Note: the PDK is modified. The flow below ran on ASAP7 with modified .lib files, in which the cells' delays, pin capacitances and power were randomly rescaled. The results are therefore not those of the original ASAP7. The other PDK files (.lef, .gds, wire RC) are unchanged.

===== src/rtl/glb_tile_evt_pipe_pkg.sv =====
// Shared parameters for the global buffer tile event pipeline.
// Holds the default channel counts and symbolic channel indices used by
// the tile wrapper, the core and anything that decodes the pulse vectors.
package global_buffer_param;

    localparam int unsigned GLB_NUM_START = 2;
    localparam int unsigned GLB_NUM_INTR  = 3;

    // Start-pulse channel indices
    localparam int unsigned START_STRM = 0;
    localparam int unsigned START_PC   = 1;

    // Interrupt channel indices
    localparam int unsigned INTR_STRM_F2G = 0;
    localparam int unsigned INTR_STRM_G2F = 1;
    localparam int unsigned INTR_PCFG_G2F = 2;

endpackage


===== src/rtl/glb_tile_evt_pipe_if.sv =====
// Event/control bundle between the tile top and the event pipeline.
// master: drives clk_en, start/interrupt pulses, mask and clear.
// slave:  returns retimed clk_en, start/interrupt pulses and interrupt status.
interface glb_tile_evt_pipe_if #(
    parameter int unsigned NUM_START = 2,
    parameter int unsigned NUM_INTR  = 3,
    parameter int unsigned CNT_WIDTH = 4
);
    logic                          clk_en;
    logic                          clk_en_int;
    logic [NUM_START-1:0]          start_pulse_in;
    logic [NUM_START-1:0]          start_pulse_out;
    logic [NUM_INTR-1:0]           intr_pulse_in;
    logic [NUM_INTR-1:0]           intr_pulse_out;
    logic [NUM_INTR-1:0]           intr_mask;
    logic [NUM_INTR-1:0]           intr_clr;
    logic [NUM_INTR-1:0]           intr_pending;
    logic                          intr_level;
    logic [NUM_INTR*CNT_WIDTH-1:0] intr_ovf_cnt;

    modport master (
        output clk_en, start_pulse_in, intr_pulse_in, intr_mask, intr_clr,
        input  clk_en_int, start_pulse_out, intr_pulse_out, intr_pending, intr_level,
               intr_ovf_cnt
    );

    modport slave (
        input  clk_en, start_pulse_in, intr_pulse_in, intr_mask, intr_clr,
        output clk_en_int, start_pulse_out, intr_pulse_out, intr_pending, intr_level,
               intr_ovf_cnt
    );
endinterface


===== src/rtl/glb_tile_evt_pipe_pulse_delay.sv =====
// glb_pulse_delay: WIDTH-bit shift register, DEPTH stages, synchronous reset.
// DEPTH = 0 collapses to a combinational wire.
// Ports: clk, reset (sync, active high), din (WIDTH), dout (WIDTH).
module glb_pulse_delay #(
    parameter int unsigned WIDTH = 1,
    parameter int unsigned DEPTH = 1
) (
    input  logic             clk,
    input  logic             reset,
    input  logic [WIDTH-1:0] din,
    output logic [WIDTH-1:0] dout
);

    if (DEPTH == 0) begin : g_bypass
        logic unused_clk_rst;
        assign unused_clk_rst = clk ^ reset;
        assign dout = din;
    end else begin : g_pipe
        logic [WIDTH-1:0] stage_q [DEPTH];

        always_ff @(posedge clk) begin
            if (reset) begin
                for (int i = 0; i < int'(DEPTH); i++) stage_q[i] <= '0;
            end else begin
                stage_q[0] <= din;
                for (int i = 1; i < int'(DEPTH); i++) stage_q[i] <= stage_q[i-1];
            end
        end

        assign dout = stage_q[DEPTH-1];
    end

endmodule


===== src/rtl/glb_tile_evt_pipe.sv =====
// Event/control pipeline between tile trigger/interrupt ports and glb_core.
// Retimes clk_en, start pulses and interrupt pulses; holds starts while the
// retimed clock enable is low; keeps sticky interrupt pending bits with mask,
// write-1-to-clear and saturating per-channel overflow counters.
// Ports: clk, reset (sync, active high), bus (slave side of glb_tile_evt_pipe_if).
module glb_tile_evt_pipe
    import global_buffer_param::*;
#(
    parameter int unsigned NUM_START   = GLB_NUM_START,
    parameter int unsigned NUM_INTR    = GLB_NUM_INTR,
    parameter int unsigned CLKEN_DEPTH = 1,
    parameter int unsigned START_DEPTH = 1,
    parameter int unsigned INTR_DEPTH  = 1,
    parameter int unsigned CNT_WIDTH   = 4
) (
    input logic              clk,
    input logic              reset,
    glb_tile_evt_pipe_if.slave bus
);

    localparam logic [CNT_WIDTH-1:0] CNT_MAX = '1;

    logic                 clk_en_int;
    logic [NUM_START-1:0] start_dly;
    logic [NUM_START-1:0] start_out;
    logic [NUM_START-1:0] hold_q, hold_d;
    logic [NUM_INTR-1:0]  intr_dly;
    logic [NUM_INTR-1:0]  pending_q, pending_d;
    logic [CNT_WIDTH-1:0] cnt_q [NUM_INTR];
    logic [CNT_WIDTH-1:0] cnt_d [NUM_INTR];

    glb_pulse_delay #(.WIDTH(1), .DEPTH(CLKEN_DEPTH)) u_clken_dly (
        .clk   (clk),
        .reset (reset),
        .din   (bus.clk_en),
        .dout  (clk_en_int)
    );

    glb_pulse_delay #(.WIDTH(NUM_START), .DEPTH(START_DEPTH)) u_start_dly (
        .clk   (clk),
        .reset (reset),
        .din   (bus.start_pulse_in),
        .dout  (start_dly)
    );

    glb_pulse_delay #(.WIDTH(NUM_INTR), .DEPTH(INTR_DEPTH)) u_intr_dly (
        .clk   (clk),
        .reset (reset),
        .din   (bus.intr_pulse_in),
        .dout  (intr_dly)
    );

    // Starts seen while the core clock is off collapse into one held pulse,
    // released on the first enabled cycle.
    always_comb begin
        hold_d    = hold_q;
        start_out = '0;
        if (clk_en_int) begin
            start_out = start_dly | hold_q;
            hold_d    = '0;
        end else begin
            hold_d = hold_q | start_dly;
        end
    end

    // A new pulse always wins over a clear; a clear in that cycle only
    // resets the overflow count.
    always_comb begin
        pending_d = pending_q;
        cnt_d     = cnt_q;
        for (int j = 0; j < int'(NUM_INTR); j++) begin
            if (intr_dly[j]) begin
                pending_d[j] = 1'b1;
                if (bus.intr_clr[j]) begin
                    cnt_d[j] = '0;
                end else if (pending_q[j] && (cnt_q[j] != CNT_MAX)) begin
                    cnt_d[j] = cnt_q[j] + CNT_WIDTH'(1);
                end
            end else if (bus.intr_clr[j]) begin
                pending_d[j] = 1'b0;
                cnt_d[j]     = '0;
            end
        end
    end

    always_ff @(posedge clk) begin
        if (reset) begin
            hold_q    <= '0;
            pending_q <= '0;
            for (int j = 0; j < int'(NUM_INTR); j++) cnt_q[j] <= '0;
        end else begin
            hold_q    <= hold_d;
            pending_q <= pending_d;
            for (int j = 0; j < int'(NUM_INTR); j++) cnt_q[j] <= cnt_d[j];
        end
    end

    always_comb begin
        bus.intr_ovf_cnt = '0;
        for (int j = 0; j < int'(NUM_INTR); j++) begin
            bus.intr_ovf_cnt[j*CNT_WIDTH +: CNT_WIDTH] = cnt_q[j];
        end
    end

    assign bus.clk_en_int      = clk_en_int;
    assign bus.start_pulse_out = start_out;
    assign bus.intr_pulse_out  = intr_dly;
    assign bus.intr_pending    = pending_q;
    assign bus.intr_level      = |(pending_q & ~bus.intr_mask);

endmodule


===== src/flat_wrapper.sv =====
// flat-port wrapper written by rule: the top's interface ports become plain ports
module glb_tile_evt_pipe_flat import global_buffer_param::*;
#(
    parameter int unsigned NUM_START   = GLB_NUM_START,
    parameter int unsigned NUM_INTR    = GLB_NUM_INTR,
    parameter int unsigned CLKEN_DEPTH = 1,
    parameter int unsigned START_DEPTH = 1,
    parameter int unsigned INTR_DEPTH  = 1,
    parameter int unsigned CNT_WIDTH   = 4
)
  (clk, reset, bus_clk_en, bus_start_pulse_in, bus_intr_pulse_in, bus_intr_mask, bus_intr_clr, bus_clk_en_int, bus_start_pulse_out, bus_intr_pulse_out, bus_intr_pending, bus_intr_level, bus_intr_ovf_cnt);
  glb_tile_evt_pipe_if #(.NUM_START(NUM_START), .NUM_INTR(NUM_INTR), .CNT_WIDTH(CNT_WIDTH)) bus_i ();
  input logic clk;
  input logic reset;
  input wire logic [$bits(bus_i.clk_en)-1:0] bus_clk_en;
  input wire logic [$bits(bus_i.start_pulse_in)-1:0] bus_start_pulse_in;
  input wire logic [$bits(bus_i.intr_pulse_in)-1:0] bus_intr_pulse_in;
  input wire logic [$bits(bus_i.intr_mask)-1:0] bus_intr_mask;
  input wire logic [$bits(bus_i.intr_clr)-1:0] bus_intr_clr;
  output wire logic [$bits(bus_i.clk_en_int)-1:0] bus_clk_en_int;
  output wire logic [$bits(bus_i.start_pulse_out)-1:0] bus_start_pulse_out;
  output wire logic [$bits(bus_i.intr_pulse_out)-1:0] bus_intr_pulse_out;
  output wire logic [$bits(bus_i.intr_pending)-1:0] bus_intr_pending;
  output wire logic [$bits(bus_i.intr_level)-1:0] bus_intr_level;
  output wire logic [$bits(bus_i.intr_ovf_cnt)-1:0] bus_intr_ovf_cnt;
  assign bus_i.clk_en = bus_clk_en;
  assign bus_i.start_pulse_in = bus_start_pulse_in;
  assign bus_i.intr_pulse_in = bus_intr_pulse_in;
  assign bus_i.intr_mask = bus_intr_mask;
  assign bus_i.intr_clr = bus_intr_clr;
  assign bus_clk_en_int = bus_i.clk_en_int;
  assign bus_start_pulse_out = bus_i.start_pulse_out;
  assign bus_intr_pulse_out = bus_i.intr_pulse_out;
  assign bus_intr_pending = bus_i.intr_pending;
  assign bus_intr_level = bus_i.intr_level;
  assign bus_intr_ovf_cnt = bus_i.intr_ovf_cnt;
  glb_tile_evt_pipe #(.NUM_START(NUM_START), .NUM_INTR(NUM_INTR), .CLKEN_DEPTH(CLKEN_DEPTH), .START_DEPTH(START_DEPTH), .INTR_DEPTH(INTR_DEPTH), .CNT_WIDTH(CNT_WIDTH)) u_core (.clk(clk), .reset(reset), .bus(bus_i));
endmodule

===== config.mk =====
export PLATFORM = asap7
export DESIGN_NAME = glb_tile_evt_pipe_flat
export DESIGN_NICKNAME = d
export VERILOG_FILES = /design/src/rtl/glb_tile_evt_pipe_pkg.sv /design/src/rtl/glb_tile_evt_pipe_if.sv /design/src/rtl/glb_tile_evt_pipe_pulse_delay.sv /design/src/rtl/glb_tile_evt_pipe.sv /design/src/flat_wrapper.sv
export SDC_FILE = /design/constraint.sdc
export NUM_CORES = 1
export LEC_CHECK = 0
export ABC_AREA = 1
export BC_NLDM_LIB_FILES = /design/modified/asap7sc7p5t_AO_RVT_FF_nldm_211120.lib /design/modified/asap7sc7p5t_INVBUF_RVT_FF_nldm_220122.lib /design/modified/asap7sc7p5t_OA_RVT_FF_nldm_211120.lib /design/modified/asap7sc7p5t_SIMPLE_RVT_FF_nldm_211120.lib /design/modified/asap7sc7p5t_SEQ_RVT_FF_nldm_220123.lib
export BUFFER_PORTS_ARGS = -buffer_cell BUFx3_ASAP7_75t_R
export CORE_MARGIN = 1
export CORE_UTILIZATION = 57
export CORNER = BC
export CTS_CLUSTER_SIZE = 10
export DETAILED_ROUTE_END_ITERATION = 7
export PLACE_DENSITY = 0.89
export REMOVE_ABC_BUFFERS = 1
export SETUP_SLACK_MARGIN = 20.0
export SYNTH_ARGS = -nofsm -noshare
export SYNTH_HDL_FRONTEND = slang
export SYNTH_SLANG_ARGS = --single-unit

===== constraint.sdc =====
# times in ps, capacitances in fF
create_clock -name clk -period 310 [get_ports clk]
set_input_delay 15.5 -clock clk [delete_from_list [all_inputs] [get_ports clk]]
set_output_delay 15.5 -clock clk [all_outputs]
set_load 3 [all_outputs]

===== asap7_excerpts/config.mk =====
# From asap7/config.mk (excerpt)
# A value set with ?= is a default, which the design's own settings replace.
export DONT_USE_CELLS          = *x1p*_ASAP7* *xp*_ASAP7*
export DONT_USE_CELLS          += SDF* ICG*
export PLACE_DENSITY ?= 0.60
export MIN_ROUTING_LAYER       ?= M2
export MIN_CLK_ROUTING_LAYER   ?= M4
export MAX_ROUTING_LAYER       ?= M7

===== asap7_excerpts/tech.lef =====
# From asap7/lef/asap7_tech_1x_201209.lef (excerpt)
LAYER M2
  TYPE ROUTING ;
  DIRECTION HORIZONTAL ;
  WIDTH 0.018 ;
  PITCH 0.045 0.036 ;
END M2
LAYER M3
  TYPE ROUTING ;
  DIRECTION VERTICAL ;
  PITCH 0.036 ;
  WIDTH 0.018 ;
END M3
LAYER M4
  TYPE ROUTING ;
  DIRECTION HORIZONTAL ;
  PITCH 0.048 ;
  WIDTH 0.024 ;
END M4
LAYER M5
  TYPE ROUTING ;
  DIRECTION VERTICAL ;
  PITCH 0.048 ;
  WIDTH 0.024 ;
END M5
LAYER M6
  TYPE ROUTING ;
  DIRECTION HORIZONTAL ;
  PITCH 0.064 ;
  WIDTH 0.032 ;
END M6
LAYER M7
  TYPE ROUTING ;
  DIRECTION VERTICAL ;
  PITCH 0.064 ;
  WIDTH 0.032 ;
  TYPE ROUTING ;
  DIRECTION VERTICAL ;
END M7
# From asap7/lef/asap7sc7p5t_28_R_1x_220121a.lef (excerpt)
SITE asap7sc7p5t
  CLASS CORE ;
  SIZE 0.054 BY 0.270 ;
END asap7sc7p5t

===== asap7_excerpts/setRC.tcl =====
# From asap7/setRC.tcl (excerpt)
# kohm/um and fF/um, for estimates until the routed wires are extracted.
set_layer_rc -layer M2 -resistance 4.62311E-02 -capacitance 1.84542E-01
set_layer_rc -layer M3 -resistance 3.63251E-02 -capacitance 1.53955E-01
set_layer_rc -layer M4 -resistance 2.03083E-02 -capacitance 1.89434E-01
set_layer_rc -layer M5 -resistance 1.93005E-02 -capacitance 1.71593E-01
set_layer_rc -layer M6 -resistance 1.18619E-02 -capacitance 1.76146E-01
set_layer_rc -layer M7 -resistance 1.25311E-02 -capacitance 1.47030E-01
set_wire_rc -signal -resistance 3.23151E-02 -capacitance 1.73323E-01
set_wire_rc -clock -resistance 5.13971E-02 -capacitance 1.44549E-01

===== asap7_excerpts/modified/cells.lib =====
/* modified .lib (not the original values) */
/* Excerpt of the modified library that the flow read. Cells: for some kinds of gate, the type with
   the most total area after synthesis (run 1). Some cells of the worst setup path after synthesis
   (run 1) are included. Some of that path's arcs have their delay table, with only the index points
   near the path's slews and loads. Further tables are examples, with their first few index points
   only. Units and nominal conditions, the same in each file, are given once. Everything else is
   left out. */
/* /design/modified/asap7sc7p5t_AO_RVT_FF_nldm_211120.lib (modified) */
library (asap7sc7p5t_AO_RVT_FF_nldm_211120) {
  delay_model : table_lookup;
  capacitive_load_unit (1,ff);
  leakage_power_unit : "1pW";
  time_unit : "1ps";
  voltage_unit : "1V";
  nom_voltage : 0.77;
  lu_table_template (delay_template_7x7_x1) {
    variable_1 : input_net_transition;
    variable_2 : total_output_net_capacitance;
  }
  power_lut_template (power_template_7x7_x1) {
    variable_1 : input_transition_time;
    variable_2 : total_output_net_capacitance;
  }
  cell (AOI21x1_ASAP7_75t_R) {
    area : 0.11664;
    leakage_power () {
      value : 83.2164;
    }
    pin (Y) {
      direction : output;
      function : "(!A1 * !B) + (!A2 * !B)";
      max_capacitance : 23.04;
      timing () {
        related_pin : "A2";
        timing_sense : negative_unate;
        timing_type : combinational;
        cell_fall (delay_template_7x7_x1) {
          index_1 ("10, 20, 40, 80");
          index_2 ("1.44, 2.88");
          values ( \
            "10.6407, 14.316", \
            "12.5586, 16.6349", \
            "15.3515, 20.091", \
            "18.8573, 24.9302" \
          );
        }
      }
      internal_power () {
        related_pin : "B";
        when : "(!A1 * !A2)";
        rise_power (power_template_7x7_x1) {
          index_1 ("5, 10, 20");
          index_2 ("0.36, 0.72, 1.44");
          values ( \
            "0.269584, 0.273553, 0.277678", \
            "0.265047, 0.267249, 0.271134", \
            "0.268571, 0.269358, 0.270772" \
          );
        }
      }
    }
    pin (A1) {
      direction : input;
      capacitance : 1.10341;
      rise_capacitance : 1.08872;
      fall_capacitance : 1.10341;
    }
    pin (A2) {
      direction : input;
      capacitance : 0.969895;
      rise_capacitance : 0.969068;
      fall_capacitance : 0.969895;
    }
    pin (B) {
      direction : input;
      capacitance : 1.10504;
      rise_capacitance : 1.10504;
      fall_capacitance : 1.10283;
    }
  }
}
/* /design/modified/asap7sc7p5t_INVBUF_RVT_FF_nldm_220122.lib (modified) */
library (asap7sc7p5t_INVBUF_RVT_FF_nldm_211120) {
  lu_table_template (delay_template_7x7_x1) {
    variable_1 : input_net_transition;
    variable_2 : total_output_net_capacitance;
  }
  cell (BUFx6f_ASAP7_75t_R) {
    area : 0.1458;
    leakage_power () {
      value : 362.693;
    }
    pin (Y) {
      direction : output;
      function : "A";
      max_capacitance : 184.32;
      timing () {
        related_pin : "A";
        timing_sense : positive_unate;
        timing_type : combinational;
        cell_rise (delay_template_7x7_x1) {
          index_1 ("5, 10");
          index_2 ("2.88, 5.76");
          values ( \
            "19.2289, 22.1507", \
            "21.9389, 24.8459" \
          );
        }
      }
    }
    pin (A) {
      direction : input;
      capacitance : 1.71978;
      rise_capacitance : 1.71978;
      fall_capacitance : 1.71521;
    }
  }
  cell (INVx1_ASAP7_75t_R) {
    area : 0.04374;
    leakage_power () {
      value : 44.6842;
    }
    pin (Y) {
      direction : output;
      function : "!A";
      max_capacitance : 46.08;
      timing () {
        related_pin : "A";
        timing_sense : negative_unate;
        timing_type : combinational;
        cell_rise (delay_template_7x7_x1) {
          index_1 ("5, 10, 20");
          index_2 ("0.72, 1.44");
          values ( \
            "8.7517, 12.0794", \
            "11.2422, 14.9131", \
            "14.7668, 19.6428" \
          );
        }
      }
    }
    pin (A) {
      direction : input;
      capacitance : 0.881994;
      rise_capacitance : 0.881945;
      fall_capacitance : 0.881994;
    }
  }
}
/* /design/modified/asap7sc7p5t_OA_RVT_FF_nldm_211120.lib (modified) */
library (asap7sc7p5t_OA_RVT_FF_nldm_211120) {
  lu_table_template (delay_template_7x7_x1) {
    variable_1 : input_net_transition;
    variable_2 : total_output_net_capacitance;
  }
  cell (OAI21x1_ASAP7_75t_R) {
    area : 0.11664;
    leakage_power () {
      value : 62.2707;
    }
    pin (Y) {
      direction : output;
      function : "(!A1 * !A2) + (!B)";
      max_capacitance : 46.08;
      timing () {
        related_pin : "A2";
        timing_sense : negative_unate;
        timing_type : combinational;
        cell_rise (delay_template_7x7_x1) {
          index_1 ("10, 20, 40, 80");
          index_2 ("0.72, 1.44");
          values ( \
            "8.44506, 10.2734", \
            "10.1974, 12.2859", \
            "12.7388, 15.2892", \
            "16.5383, 19.6974" \
          );
        }
      }
    }
    pin (A1) {
      direction : input;
      capacitance : 1.51184;
      rise_capacitance : 1.51184;
      fall_capacitance : 1.4944;
    }
    pin (A2) {
      direction : input;
      capacitance : 1.31628;
      rise_capacitance : 1.31468;
      fall_capacitance : 1.31628;
    }
    pin (B) {
      direction : input;
      capacitance : 1.68225;
      rise_capacitance : 1.68149;
      fall_capacitance : 1.68225;
    }
  }
}
/* /design/modified/asap7sc7p5t_SIMPLE_RVT_FF_nldm_211120.lib (modified) */
library (asap7sc7p5t_SIMPLE_RVT_FF_nldm_250407) {
  lu_table_template (delay_template_7x7) {
    variable_1 : input_net_transition;
    variable_2 : total_output_net_capacitance;
  }
  power_lut_template (power_template_7x7) {
    variable_1 : input_transition_time;
    variable_2 : total_output_net_capacitance;
  }
  cell (AND2x2_ASAP7_75t_R) {
    area : 0.08748;
    cell_leakage_power : 62.1449;
    leakage_power () {
      value : 62.1449;
    }
    pin (Y) {
      direction : output;
      function : "(A * B)";
      max_capacitance : 92.16;
      internal_power () {
        related_pin : "B";
        rise_power (power_template_7x7) {
          index_1 ("5, 10, 20");
          index_2 ("1.44, 2.88, 5.76");
          values ( \
            "0.421556, 0.435633, 0.449183", \
            "0.415182, 0.427487, 0.442407", \
            "0.40716, 0.414771, 0.430753" \
          );
        }
      }
    }
    pin (A) {
      direction : input;
      capacitance : 0.672977;
      rise_capacitance : 0.672977;
      fall_capacitance : 0.659541;
    }
    pin (B) {
      direction : input;
      capacitance : 0.686643;
      rise_capacitance : 0.685605;
      fall_capacitance : 0.686643;
    }
  }
  cell (AND2x4_ASAP7_75t_R) {
    area : 0.1458;
    pin (Y) {
      direction : output;
      function : "(A * B)";
      max_capacitance : 184.32;
      timing () {
        related_pin : "A";
        timing_sense : positive_unate;
        timing_type : combinational;
        cell_rise (delay_template_7x7) {
          index_1 ("10, 20, 40");
          index_2 ("2.88, 5.76");
          values ( \
            "14.3771, 16.7512", \
            "15.9936, 18.3816", \
            "18.2999, 20.7344" \
          );
        }
      }
    }
    pin (A) {
      direction : input;
      capacitance : 1.34267;
      rise_capacitance : 1.34267;
      fall_capacitance : 1.31576;
    }
    pin (B) {
      direction : input;
      capacitance : 1.29389;
      rise_capacitance : 1.29159;
      fall_capacitance : 1.29389;
    }
  }
  cell (NAND2x1_ASAP7_75t_R) {
    area : 0.08748;
    cell_leakage_power : 48.195;
    leakage_power () {
      value : 48.195;
    }
    pin (Y) {
      direction : output;
      function : "(!A) + (!B)";
      max_capacitance : 46.08;
      timing () {
        related_pin : "A";
        timing_sense : negative_unate;
        timing_type : combinational;
        cell_rise (delay_template_7x7) {
          index_1 ("20, 40");
          index_2 ("0.72, 1.44, 2.88");
          values ( \
            "18.4414, 22.0363, 28.146", \
            "24.7387, 29.3589, 37.3195" \
          );
        }
      }
    }
    pin (A) {
      direction : input;
      capacitance : 1.13293;
      rise_capacitance : 1.13293;
      fall_capacitance : 1.09758;
    }
    pin (B) {
      direction : input;
      capacitance : 1.13458;
      rise_capacitance : 1.13289;
      fall_capacitance : 1.13458;
    }
  }
  cell (NOR2x1_ASAP7_75t_R) {
    area : 0.08748;
    cell_leakage_power : 51.8364;
    leakage_power () {
      value : 51.8364;
    }
    pin (Y) {
      direction : output;
      function : "(!A * !B)";
      max_capacitance : 46.08;
    }
    pin (A) {
      direction : input;
      capacitance : 1.23107;
      rise_capacitance : 1.18961;
      fall_capacitance : 1.23107;
    }
    pin (B) {
      direction : input;
      capacitance : 1.24773;
      rise_capacitance : 1.24773;
      fall_capacitance : 1.24552;
    }
  }
  cell (NOR2x2_ASAP7_75t_R) {
    area : 0.1458;
    pin (Y) {
      direction : output;
      function : "(!A * !B)";
      max_capacitance : 92.16;
      timing () {
        related_pin : "A";
        timing_sense : negative_unate;
        timing_type : combinational;
        cell_fall (delay_template_7x7) {
          index_1 ("40, 80");
          index_2 ("1.44, 2.88, 5.76, 11.52");
          values ( \
            "21.6307, 26.3893, 34.2687, 47.0852", \
            "28.1605, 34.3072, 44.6754, 61.4829" \
          );
        }
      }
    }
    pin (A) {
      direction : input;
      capacitance : 2.38239;
      rise_capacitance : 2.30382;
      fall_capacitance : 2.38239;
    }
    pin (B) {
      direction : input;
      capacitance : 2.51604;
      rise_capacitance : 2.51604;
      fall_capacitance : 2.51127;
    }
  }
}
/* /design/modified/asap7sc7p5t_SEQ_RVT_FF_nldm_220123.lib (modified) */
library (asap7sc7p5t_SEQ_RVT_FF_nldm_220123) {
  lu_table_template (delay_template_7x7) {
    variable_1 : input_net_transition;
    variable_2 : total_output_net_capacitance;
  }
  power_lut_template (passive_power_template_7x1) {
    variable_1 : input_transition_time;
  }
  cell (DFFHQNx1_ASAP7_75t_R) {
    area : 0.2916;
    leakage_power () {
      value : 105.489;
    }
    pin (QN) {
      direction : output;
      function : "IQN";
      max_capacitance : 46.08;
      timing () {
        related_pin : "CLK";
        timing_sense : non_unate;
        timing_type : rising_edge;
        cell_rise (delay_template_7x7) {
          index_1 ("5, 10");
          index_2 ("5.76, 11.52");
          values ( \
            "64.0454, 83.8337", \
            "65.9795, 85.7841" \
          );
        }
      }
    }
    pin (CLK) {
      direction : input;
      capacitance : 0.495909;
      rise_capacitance : 0.491577;
      fall_capacitance : 0.495909;
      internal_power () {
        when : "(!D * !QN)";
        fall_power (passive_power_template_7x1) {
          index_1 ("5, 10");
          values ( \
            "0.554753, 0.550275" \
          );
        }
      }
    }
    pin (D) {
      direction : input;
      capacitance : 0.590282;
      rise_capacitance : 0.590282;
      fall_capacitance : 0.588293;
    }
    ff (IQN,IQNN) {
      clocked_on : "CLK";
      next_state : "!D";
    }
  }
}

Results with the modified .lib:
The excerpt's cells in the synthesized netlist (run 1)
- cells by type (library cell ; number ; area (sq um)):
    DFFHQNx1 ; 23 ; 6.707
    AOI21x1 ; 12 ; 1.400
    AND2x2 ; 14 ; 1.225
    OAI21x1 ; 10 ; 1.166
    INVx1 ; 23 ; 1.006
    NAND2x1 ; 9 ; 0.787
    NOR2x1 ; 6 ; 0.525
    NOR2x2 ; 3 ; 0.437
    AND2x4 ; 2 ; 0.292
    BUFx6f ; 2 ; 0.292
    types not in the excerpt (11) ; 42 ; 3.966
    all cells ; 146 ; 17.802

Worst setup path after synthesis (run 1), arc by arc
No wires, ideal clock.
- kind: register to register
- launch clock arrival: 0.0 ps
- arcs (library cell ; timing arc ; edges ; input transition (ps) ; load capacitance (fF) ; cell delay (ps) ; arrival at the output (ps)):
    DFFHQNx1 ; CLK to QN ; rise to rise ; 0.0 ; 6.21 ; 63.7 ; 63.7
    NOR2x2 ; A to Y ; rise to fall ; 55.2 ; 3.75 ; 32.1 ; 95.7
    NAND2x1 ; A to Y ; fall to rise ; 36.7 ; 0.97 ; 25.2 ; 121.0
    AOI21x1 ; A2 to Y ; rise to fall ; 26.8 ; 2.63 ; 17.1 ; 138.0
    OAI21x1 ; A2 to Y ; fall to rise ; 23.5 ; 1.34 ; 12.5 ; 150.6
    AND2x4 ; A to Y ; rise to rise ; 22.0 ; 0.59 ; 14.3 ; 164.9
- data arrival time: 164.9 ps
- required time: 291.5 ps
- slack: 126.7 ps

Results with the modified .lib:
==> qor.txt, run 1 <==
Min Tclk post-route: 230.7 ps
Cell area after placement: 21.74 µm²
Layout cell share with drive strength beyond 1: 50.98%
Max VDD drop: 5997 µV
Final setup fails: 0
Final setup TNS: 0 ps
Area delta synth->final: 32.35%
Worst-Skew Late Latency: 67 ps
Final hold violation count: 0
Sequential area share after synthesis: 37.67%
Num rows: 20
Max Clk Rate: 4336 MHz
Synth Register Bits: 23
Yosys top cell area share: 37.67%
Outcome: complete, no violations
Vias post-DR: 1,370
Distinct cells, synth: 21
Die W: 7.588 µm
Clock sinks: 23
Placer congestion estimate: 0.4984
TritonCTS buffer count: 3
# fillers: 153
Maximum buffer depth of the clock tree: 2
Post-Syn Area: 17.80 µm²
Post-Layout Inst Area: 23.56 µm²
Leak: 14.06 nW
H-tree depth: 1
# diodes: 0
Cts-stage hold buffer count: 17
Hold Path Class: input port to flop
Setup WS post-layout: 79.35 ps
PortBufs: 35
Reg clk slew, reported paths: 52 ps
RSZ-0062 raised after global routing: false
Crit-path cells: INVx1 -> BUFx3
Avg Vias per Cell: 5.615
Slew Viols, Final: 0
Total GRT Usage: 7.392%
Setup CP Type: flop to output pin
Synth area leaders: DFFHQNx1, AOI21x1, AND2x2, OAI21x1, AO21x1
Post-CTS sizing: 0
Gr busiest metal: M2
Max transition margin: 81.34%
Vias in the first global route: 1,356
Starting DRT DRC Count: 17
First-pass GRT wire length: 562 µm
Initial cell density of the core: 59.27%
Critical path fanouts, max: 3
Largest net degree at the start of global routing: 15
Post-DP HPWL: 258.5 µm
Post-synthesis cell count: 146
Post-synthesis area per instance: 0.1219 µm²
Ports: 36
Ys Warns: 1
Final core occ: 78.45%
Critical Path RT: 295 ps
Final ANT Viol Nets: 0
CP Launch Type: flop
Cell type with the largest total area after synthesis: DFFHQNx1
GR Layer Usage M4: 3.136%
Final net count: 219
Worst-Margin Slew: 59.71 ps
CP max-delay cell: DFFHQNx1
Die height: 7.588 µm
Bufs and invs on worst path: 2
Final worst-path cycle share: 74.40%
Post-Route WL: 333 µm
Pre-CTS WS: 117.2 ps
WL/cell: 1.365 µm
Total grt overflow: 0
Worst path max stage delay: 74 ps
DRC violations left: 0
GRT M3 Usage: 15.09%
CP arrival: 215 ps
Clock root buffer: BUFx2
DIE AREA: 57.58 µm²
PwrDens: 7400 nW/µm²
Core Area: 30.03 µm²
Worst clock skew: 5.647 ps
Clock tree from TritonCTS: built
M2 Use GR: 15.27%
DR pass1 iterations: 2
CP top delay family: buffers and inverters
Post-CTS Repair Setup Buffers: 0
Max_cap viols: 0
Worst setup EP type: output pin
[worst register-to-register path, stage delays in order, from the launching register on]
cell and delay [ps]:
DFFHQNx1 78, NOR2x2 35, NAND2x1 28, AOI21x1 19, OAI21x1 12, AND2x2 15, BUFx2 21
[path summary, 6_finish.rpt]
path              cells past startpoint                                      to  slack [ps]                       start
hold / removal                        4  u_core.u_intr_dly.g_pipe.stage_q[0][2]           4        bus_intr_pulse_in[2]
setup reg to reg                      6             u_core.bus.intr_ovf_cnt[10]          95  u_core.bus.intr_ovf_cnt[8]
hold reg to reg                       1              u_core.bus.intr_ovf_cnt[7]          53  u_core.bus.intr_ovf_cnt[7]
setup / recovery                      2                     bus_intr_ovf_cnt[1]          79  u_core.bus.intr_ovf_cnt[1]
[power by group]
part           switching (mW)  leakage (nW)  internal (mW)
registers             0.00327          2.62         0.0874
clock network          0.0369         0.248         0.0104
logic                  0.0218          11.2         0.0146
[state kept, by name (all words and copies together), names as in the netlist]
name / flops
u_core.bus.intr_ovf_cnt: 12
u_core.bus.intr_pending: 3
u_core.u_intr_dly.g_pipe.stage_q: 3
u_core.hold_q: 2
u_core.u_start_dly.g_pipe.stage_q: 2
u_core.u_clken_dly.g_pipe.stage_q: 1
[synthesized netlist by cell type, drive strengths merged]
| library cell | count |
|---|---|
| AOI21 | 12 |
| OA211 | 5 |
| DFFHQN | 23 |
| AO21 | 13 |
| INV | 36 |
| NAND2 | 12 |
| OA22 | 1 |
| NOR2 | 9 |
| OAI21 | 10 |
| AND3 | 3 |
| OA21 | 2 |
| BUF | 2 |
| AND2 | 16 |
| AO22 | 2 |
[placed cells by master, fill, tap and decap left out]
cell	Yosys	layout
AO22x1	1	1
AOI21x1	12	12
NOR2x2	3	3
NOR2x1	6	6
OA211x2	5	5
NAND2x2	3	3
AO21x1	13	13
AND2x4	2	2
OA21x2	2	2
OAI21x1	10	10
AND3x1	3	3
INVx3	3	4
INVx2	6	6
DFFHQNx1	23	23
INVx4	4	4
AO22x2	1	1
OA22x2	1	1
BUFx3	0	35
INVx1	23	23
BUFx2	0	24
NAND2x1	9	9
AND2x2	14	14
[cell type report]
type / instances / area, µm² / share of cell area [%]
clock buffer: 3 / 0.2187 / 0.9282
tap: 40 / 1.166 / 4.950
timing repair buffer: 56 / 4.593 / 19.49
inverter: 36 / 1.925 / 8.168
sequential: 23 / 6.707 / 28.47
clock inverter: 1 / 0.07290 / 0.3094
multi-input combinational: 85 / 8.879 / 37.69
[routing by layer]
layer	routed length [µm]	up-vias	share of wire, %
M5	18	0	5.4
M2	126	704	38
M1	-	571	-
M7	0	-	0
M3	161	72	48
M4	26	23	7.8
M6	0	0	0
[metrics by stage]
step / power, mW / hold WS [ps] / instances
final: 0.1744 / 3.603 / 244
after global routing: 0.1794 / 1.385 / 244
after CTS: 0.1734 / 2.240 / 240
after detailed placement: 0.1249 / 33.76 / 219
after global placement: 0.1244 / 33.62 / 219
after floorplan: 0.1132 / 14.93 / 144
[kinds of logic after synthesis]
group,count (synthesis),synth area share [%]
buffers and inverters,38,12.45
AND/OR/NAND/NOR,40,22.28
flip-flops,23,37.67
AO/OA/AOI/OAI,45,27.60
Note: power is estimated with default switching activity, not from simulation.
==> run 2, diff against run 1 <==
Settings changed: CORE_UTILIZATION 57 to 53, PLACE_DENSITY 0.89 to 0.84.
Clock period 310 ps to 230 ps, I/O delays scaled along.
Results with the modified .lib:
==> run 2 against run 1 <==
  * Sequential share of layout area is 1.4 points lower
  * Hold slack worse by 2.1 ps
  * Register-to-register slack lost 62 ps
  * Worst setup slack worse by 60 ps
  * First-iteration DRC count grew 140%
  * Via count rose by 2.3%
  * Wire length rose by 5.7%
  * Combinational power is 43% higher
  * Critical endpoint is now bus_start_pulse_out[1]
  * Non-clock buffer count grew 12
  * Die area rose by 5.5%
  * Total power rose by 38%
==> qor.txt, run 2 (synthesized netlist as in run 1, its figures left out) <==
Min Tclk post-route: 210.2 ps
Worst-Margin Slew: 57.35 ps (-2.357 ps)
Most common cell after layout, fill and taps aside: BUFx3
Bufs and invs on worst path: 2 (unchanged)
Vias in the first global route: 1,437 (+6.0%)
Max_cap viols: 0 (unchanged)
Max VDD drop: 7164 µV (+19%)
Maximum buffer depth of the clock tree: 2 (unchanged)
Total GRT Usage: 7.687% (+0.29 points)
Most frequent cells in the layout: BUFx3, BUFx2, INVx1
Largest net degree at the start of global routing: 14 (-1)
Outcome: complete, no violations
Die height: 7.795 µm (+2.7%)
Placer congestion estimate: 0.5045 (+1.2%)
HP Start: reset
Core Area: 32.46 µm² (+8.1%)
Number of flip-flops in the largest register: 12 (unchanged)
Num rows: 21 (+5.0%)
RR Startpoint: u_core.bus.intr_ovf_cnt[9]
Post-Route WL: 352 µm (+5.7%)
DIE AREA: 60.76 µm² (+5.5%)
R2R Setup Slk: 33 ps (-62 ps)
Die W: 7.795 µm (+2.7%)
Final hold violation count: 0 (unchanged)
TritonCTS buffer count: 3 (unchanged)
# diodes: 0 (unchanged)
CP top delay family: flip-flops
Area delta synth->final: 41.12%
Post-DP HPWL: 250.8 µm (-3.0%)
CP arrival: 199 ps (-16 ps)
Hold Crit Depth: 4 (unchanged)
Critical Path RT: 219 ps (-76 ps)
Final setup fails: 0 (unchanged)
Hold Path Class: input port to flop
Clock root buffer: BUFx2
Clock sinks: 23 (unchanged)
Leak: 17.43 nW (+24%)
Setup WS post-layout: 19.78 ps (-59.57 ps)
Worst setup EP type: output pin
RSZ-0062 raised after global routing: true
Hold EP: u_core.bus.intr_ovf_cnt[9]
Final worst-path cycle share: 91.40%
Critical path fanouts, max: 3 (unchanged)
H-tree depth: 1 (unchanged)
Total grt overflow: 0 (unchanged)
WL/cell: 1.364 µm (about the same)
Max Clk Rate: 4757 MHz
Clock tree from TritonCTS: built
Worst clock skew: 6.413 ps (+0.7663 ps)
Pre-CTS WS: 39.14 ps (-78.10 ps)
Worst-Skew Late Latency: 67 ps (about the same)
Reg2Reg Depth: 6 (unchanged)
Reg-to-Reg End: u_core.bus.intr_ovf_cnt[11]
PwrDens: 9576 nW/µm² (+29%)
DRC violations left: 0 (unchanged)
Final setup TNS: 0 ps (unchanged)
First-pass GRT wire length: 599 µm (+6.6%)
CP max-delay cell: DFFHQNx1
Reg clk slew, reported paths: 50 ps (-2 ps)
Layout cell share with drive strength beyond 1: 57.87% (+6.9 points)
Initial cell density of the core: 54.85% (-4.4 points)
PortBufs: 35 (unchanged)
Final ANT Viol Nets: 0 (unchanged)
Worst path max stage delay: 64 ps (-10 ps)
CP Launch Type: flop
Setup CP Type: flop to output pin
DR pass1 iterations: 3 (+1)
Avg Vias per Cell: 5.434 (-3.2%)
Crit-path cells: INVx2 -> OA21x2 -> BUFx6f
Vias post-DR: 1,402 (+2.3%)
Max transition margin: 82.08% (+0.74 points)
Final net count: 231 (+5.5%)
Slew Viols, Final: 0 (unchanged)
# fillers: 157 (+2.6%)
Starting DRT DRC Count: 41 (+24)
Ports: 36 (unchanged)
run 2: cell types whose count changed in the layout (fill, tap and decap cells not counted), moves of 2 or more:
cell	delta
BUFx2	+2
BUFx3	+5
BUFx6f	+5
DFFHQNx1	-7
DFFHQNx2	+7
INVx1	-2
run 2: through the flow:
stage               hold WS [ps]  util [%]  std cells  instance area (µm²)  total power, mW
global route              0.2906     77.40        258                25.12           0.2477
floorplan                  10.93         -        144                17.51           0.1526
finish                     1.505     77.40        258                25.12           0.2406
detailed placement         29.61     67.16        221                21.80           0.1680
CTS                     0.009007     76.28        256                24.76           0.2398
global placement           29.67     67.16        221                21.80           0.1677
run 2: tightest hold or removal path: stages:
cell,delay [ps]
BUFx2,18
BUFx3,35
AOI21x1,11
AND2x2,14
run 2: layout make-up:
| type | count | area (µm²) | share of cell area [%] |
|---|---|---|---|
| multi-input cells | 85 | 8.879 | 35.35 |
| well taps | 42 | 1.225 | 4.875 |
| flip-flops and latches | 23 | 6.809 | 27.10 |
| clock buffers | 4 | 0.3353 | 1.335 |
| inverters | 36 | 1.968 | 7.835 |
| repair buffers | 68 | 5.905 | 23.51 |
run 2: what timing repair did:
item,4_1_cts,5_1_grt
gates resized for setup,7,9
pin swaps,0,1
setup buffers,10,0
endpoints found under the hold margin,21,2
hold buffers,21,2
endpoints found under the setup margin,11,6
run 2: how the worst max path moves through the flow:
| stage | slack (ps) | to | depth (start not counted) | startpoint |
|---|---|---|---|---|
| 5_1_grt | 14 | bus_start_pulse_out[1] | 3 | u_core.u_clken_dly.g_pipe.stage_q[0] |
| 4_1_cts | 20 | bus_start_pulse_out[0] | 3 | u_core.u_clken_dly.g_pipe.stage_q[0] |
| 3_5_place_dp | 39 | u_core.bus.intr_ovf_cnt[5] | 5 | u_core.bus.intr_ovf_cnt[4] |
| 2_1_floorplan | 47 | u_core.bus.intr_ovf_cnt[5] | 5 | u_core.bus.intr_ovf_cnt[4] |
| 3_3_place_gp | 41 | u_core.bus.intr_ovf_cnt[5] | 5 | u_core.bus.intr_ovf_cnt[4] |
| 6_report | 20 | bus_start_pulse_out[1] | 3 | u_core.u_clken_dly.g_pipe.stage_q[0] |
run 2: routing by layer:
metal,global-route usage (%),up-vias,wire [µm]
M6,0,0,0
M4,3.711,24,38
M5,2.616,0,16
M2,15.99,700,131
M7,0,-,0
M3,15.36,83,166
M1,-,595,-
run 2: where the power goes:
part	total (mW)	switching [mW]	internal (mW)	leakage (nW)
clock network	0.0668	0.0470	0.0197	0.302
logic	0.0519	0.0307	0.0212	14.3
registers	0.122	0.00421	0.118	2.84
total	0.241	0.0819	0.159	17.4
==> run 3, diff against run 2 <==
Settings changed: RECOVER_POWER set to 100.
Results with the modified .lib:
==> run 3 against run 2 <==
  * Clock-buffer cell count is the same
  * Core utilization fell by 2.4 points
  * Register-to-register slack got worse by 14 ps
  * Sequential power is essentially flat
  * Flip-flop and latch count did not move
  * Highest routed layer unchanged
==> qor.txt, run 3 (synthesized netlist as in run 1, its figures left out) <==
Outcome: complete, no violations
Critical path fanouts, max: 3 (unchanged)
Setup WS post-layout: 13.84 ps (-5.942 ps)
RSZ-0062 raised after global routing: true
DRC violations left: 0 (unchanged)
Reg clk slew, reported paths: 50 ps (about the same)
Sw Ratio: 33.73% (-0.32 points)
Total GRT Usage: 7.687% (unchanged)
Worst setup EP type: output pin
Max Clk Rate: 4626 MHz (-2.7%)
Die height: 7.795 µm (unchanged)
Max_cap viols: 0 (unchanged)
Worst-Margin Slew: 106.2 ps (+48.87 ps)
Switching pwr: 80.41 µW (-1.8%)
Post-Layout Inst Area: 24.35 µm² (-3.1%)
Min Tclk post-route: 216.2 ps (+5.942 ps)
Largest net degree at the start of global routing: 14 (unchanged)
Final worst-path cycle share: 93.98% (+2.6 points)
Setup CP Type: flop to output pin
Worst-Skew Late Latency: 67 ps (about the same)
Final setup fails: 0 (unchanged)
Post-Route WL: 356 µm (+1.1%)
DIE AREA: 60.76 µm² (unchanged)
Hold Path Class: input port to flop
Post-DP HPWL: 250.8 µm (unchanged)
Pre-CTS WS: 39.14 ps (unchanged)
Ports: 36 (unchanged)
Layout cell share with drive strength beyond 1: 51.39% (-6.5 points)
Worst clock skew: 6.165 ps (-0.2476 ps)
Vias in the first global route: 1,437 (unchanged)
Starting DRT DRC Count: 33 (-20%)
Core Area: 32.46 µm² (unchanged)
WL/cell: 1.380 µm (+1.1%)
Most frequent cells in the layout: BUFx2, INVx1, BUFx3
Clock sinks: 23 (unchanged)
CP arrival: 205 ps (+6 ps)
Critical Path RT: 219 ps (about the same)
Max VDD drop: 6832 µV (-4.6%)
R2R Setup Slk: 19 ps (-14 ps)
TritonCTS buffer count: 3 (unchanged)
Cell area after placement: 21.80 µm² (unchanged)
Combinational group share of total power: 21.4% (-0.2 points)
Die W: 7.795 µm (unchanged)
Final net count: 231 (unchanged)
Max transition margin: 66.81% (-15 points)
Maximum buffer depth of the clock tree: 2 (unchanged)
Placer congestion estimate: 0.5045 (unchanged)
Final ANT Viol Nets: 0 (unchanged)
Final setup TNS: 0 ps (unchanged)
Most common cell after layout, fill and taps aside: BUFx2
Clock power frac: 28.2% (+0.4 points)
Total grt overflow: 0 (unchanged)
Final hold violation count: 0 (unchanged)
CP Launch Type: flop
Vias post-DR: 1,403 (+0.071%)
Clock root buffer: BUFx2
First-pass GRT wire length: 599 µm (unchanged)
Clock tree from TritonCTS: built
# diodes: 0 (unchanged)
Flop pwr share: 50.4% (-0.3 points)
Num rows: 21 (unchanged)
DR pass1 iterations: 3 (unchanged)
PortBufs: 35 (unchanged)
Slew Viols, Final: 0 (unchanged)
Avg Vias per Cell: 5.438 (about the same)
Number of flip-flops in the largest register: 12 (unchanged)
Int Pwr: 157.9 µW (-0.43%)
Leak: 15.75 nW (-9.6%)
PwrDens: 9790 nW/µm² (+2.2%)
H-tree depth: 1 (unchanged)
Initial cell density of the core: 54.85% (unchanged)
Area delta synth->final: 36.77%
-- run 3: through the flow --
step	util (%)	instances	power [mW]	hold slack, ps
2_1_floorplan	-	144	0.1526	10.93
3_3_place_gp	67.16	221	0.1677	29.67
3_5_place_dp	67.16	221	0.1680	29.61
4_1_cts	76.28	256	0.2398	0.009007
5_1_grt	75.02	258	0.2450	2.292
6_report	75.02	258	0.2384	1.582
-- run 3: area by class of cell --
cell class | count | area (µm²)
Clock buffer | 4 | 0.3353
Multi-Input combinational cell | 85 | 8.763
Inverter | 36 | 1.677
Sequential cell | 23 | 6.780
Tap cell | 42 | 1.225
Fill cell | 165 | 8.106
Timing Repair Buffer | 68 | 5.570
-- run 3: worst paths after layout --
| path | cells after the start | to | startpoint |
|---|---|---|---|
| hold reg to reg | 1 | u_core.bus.intr_ovf_cnt[7] | u_core.bus.intr_ovf_cnt[7] |
| hold / removal | 5 | u_core.bus.intr_ovf_cnt[1] | bus_intr_clr[0] |
| setup / recovery | 3 | bus_start_pulse_out[1] | u_core.u_clken_dly.g_pipe.stage_q[0] |
| setup reg to reg | 6 | u_core.bus.intr_ovf_cnt[6] | u_core.bus.intr_ovf_cnt[4] |
-- run 3: routing by layer --
layer | GRT usage [%] | vias up | routed length (µm)
M1 | - | 595 | -
M2 | 15.99 | 709 | 133
M3 | 15.36 | 77 | 169
M4 | 3.711 | 22 | 37
M5 | 2.616 | 0 | 16
M6 | 0 | 0 | 0
M7 | 0 | - | 0
-- run 3: critical path: stages (launching register included) --
cell      delay [ps]
DFFHQNx1          60
INVx1             32
OA21x2            22
BUFx6f            23
-- run 3: power groups by stage --
stage / logic [mW] / registers (mW) / clock network [mW]
floorplan: 0.0273 / 0.125 / 0
global placement: 0.0422 / 0.125 / 0
detailed placement: 0.0425 / 0.126 / 0
CTS: 0.0500 / 0.122 / 0.0681
global route: 0.0532 / 0.121 / 0.0712
finish: 0.0510 / 0.120 / 0.0673
-- run 3: what timing repair did --
item / in CTS / in global routing
pin swaps: 0 / 1
endpoints found under the setup margin: 11 / 6
resized for setup: 7 / 9
setup buffers: 10 / 0
hold buffers: 21 / 2
cloned: 0 / 0
endpoints found under the hold margin: 21 / 2
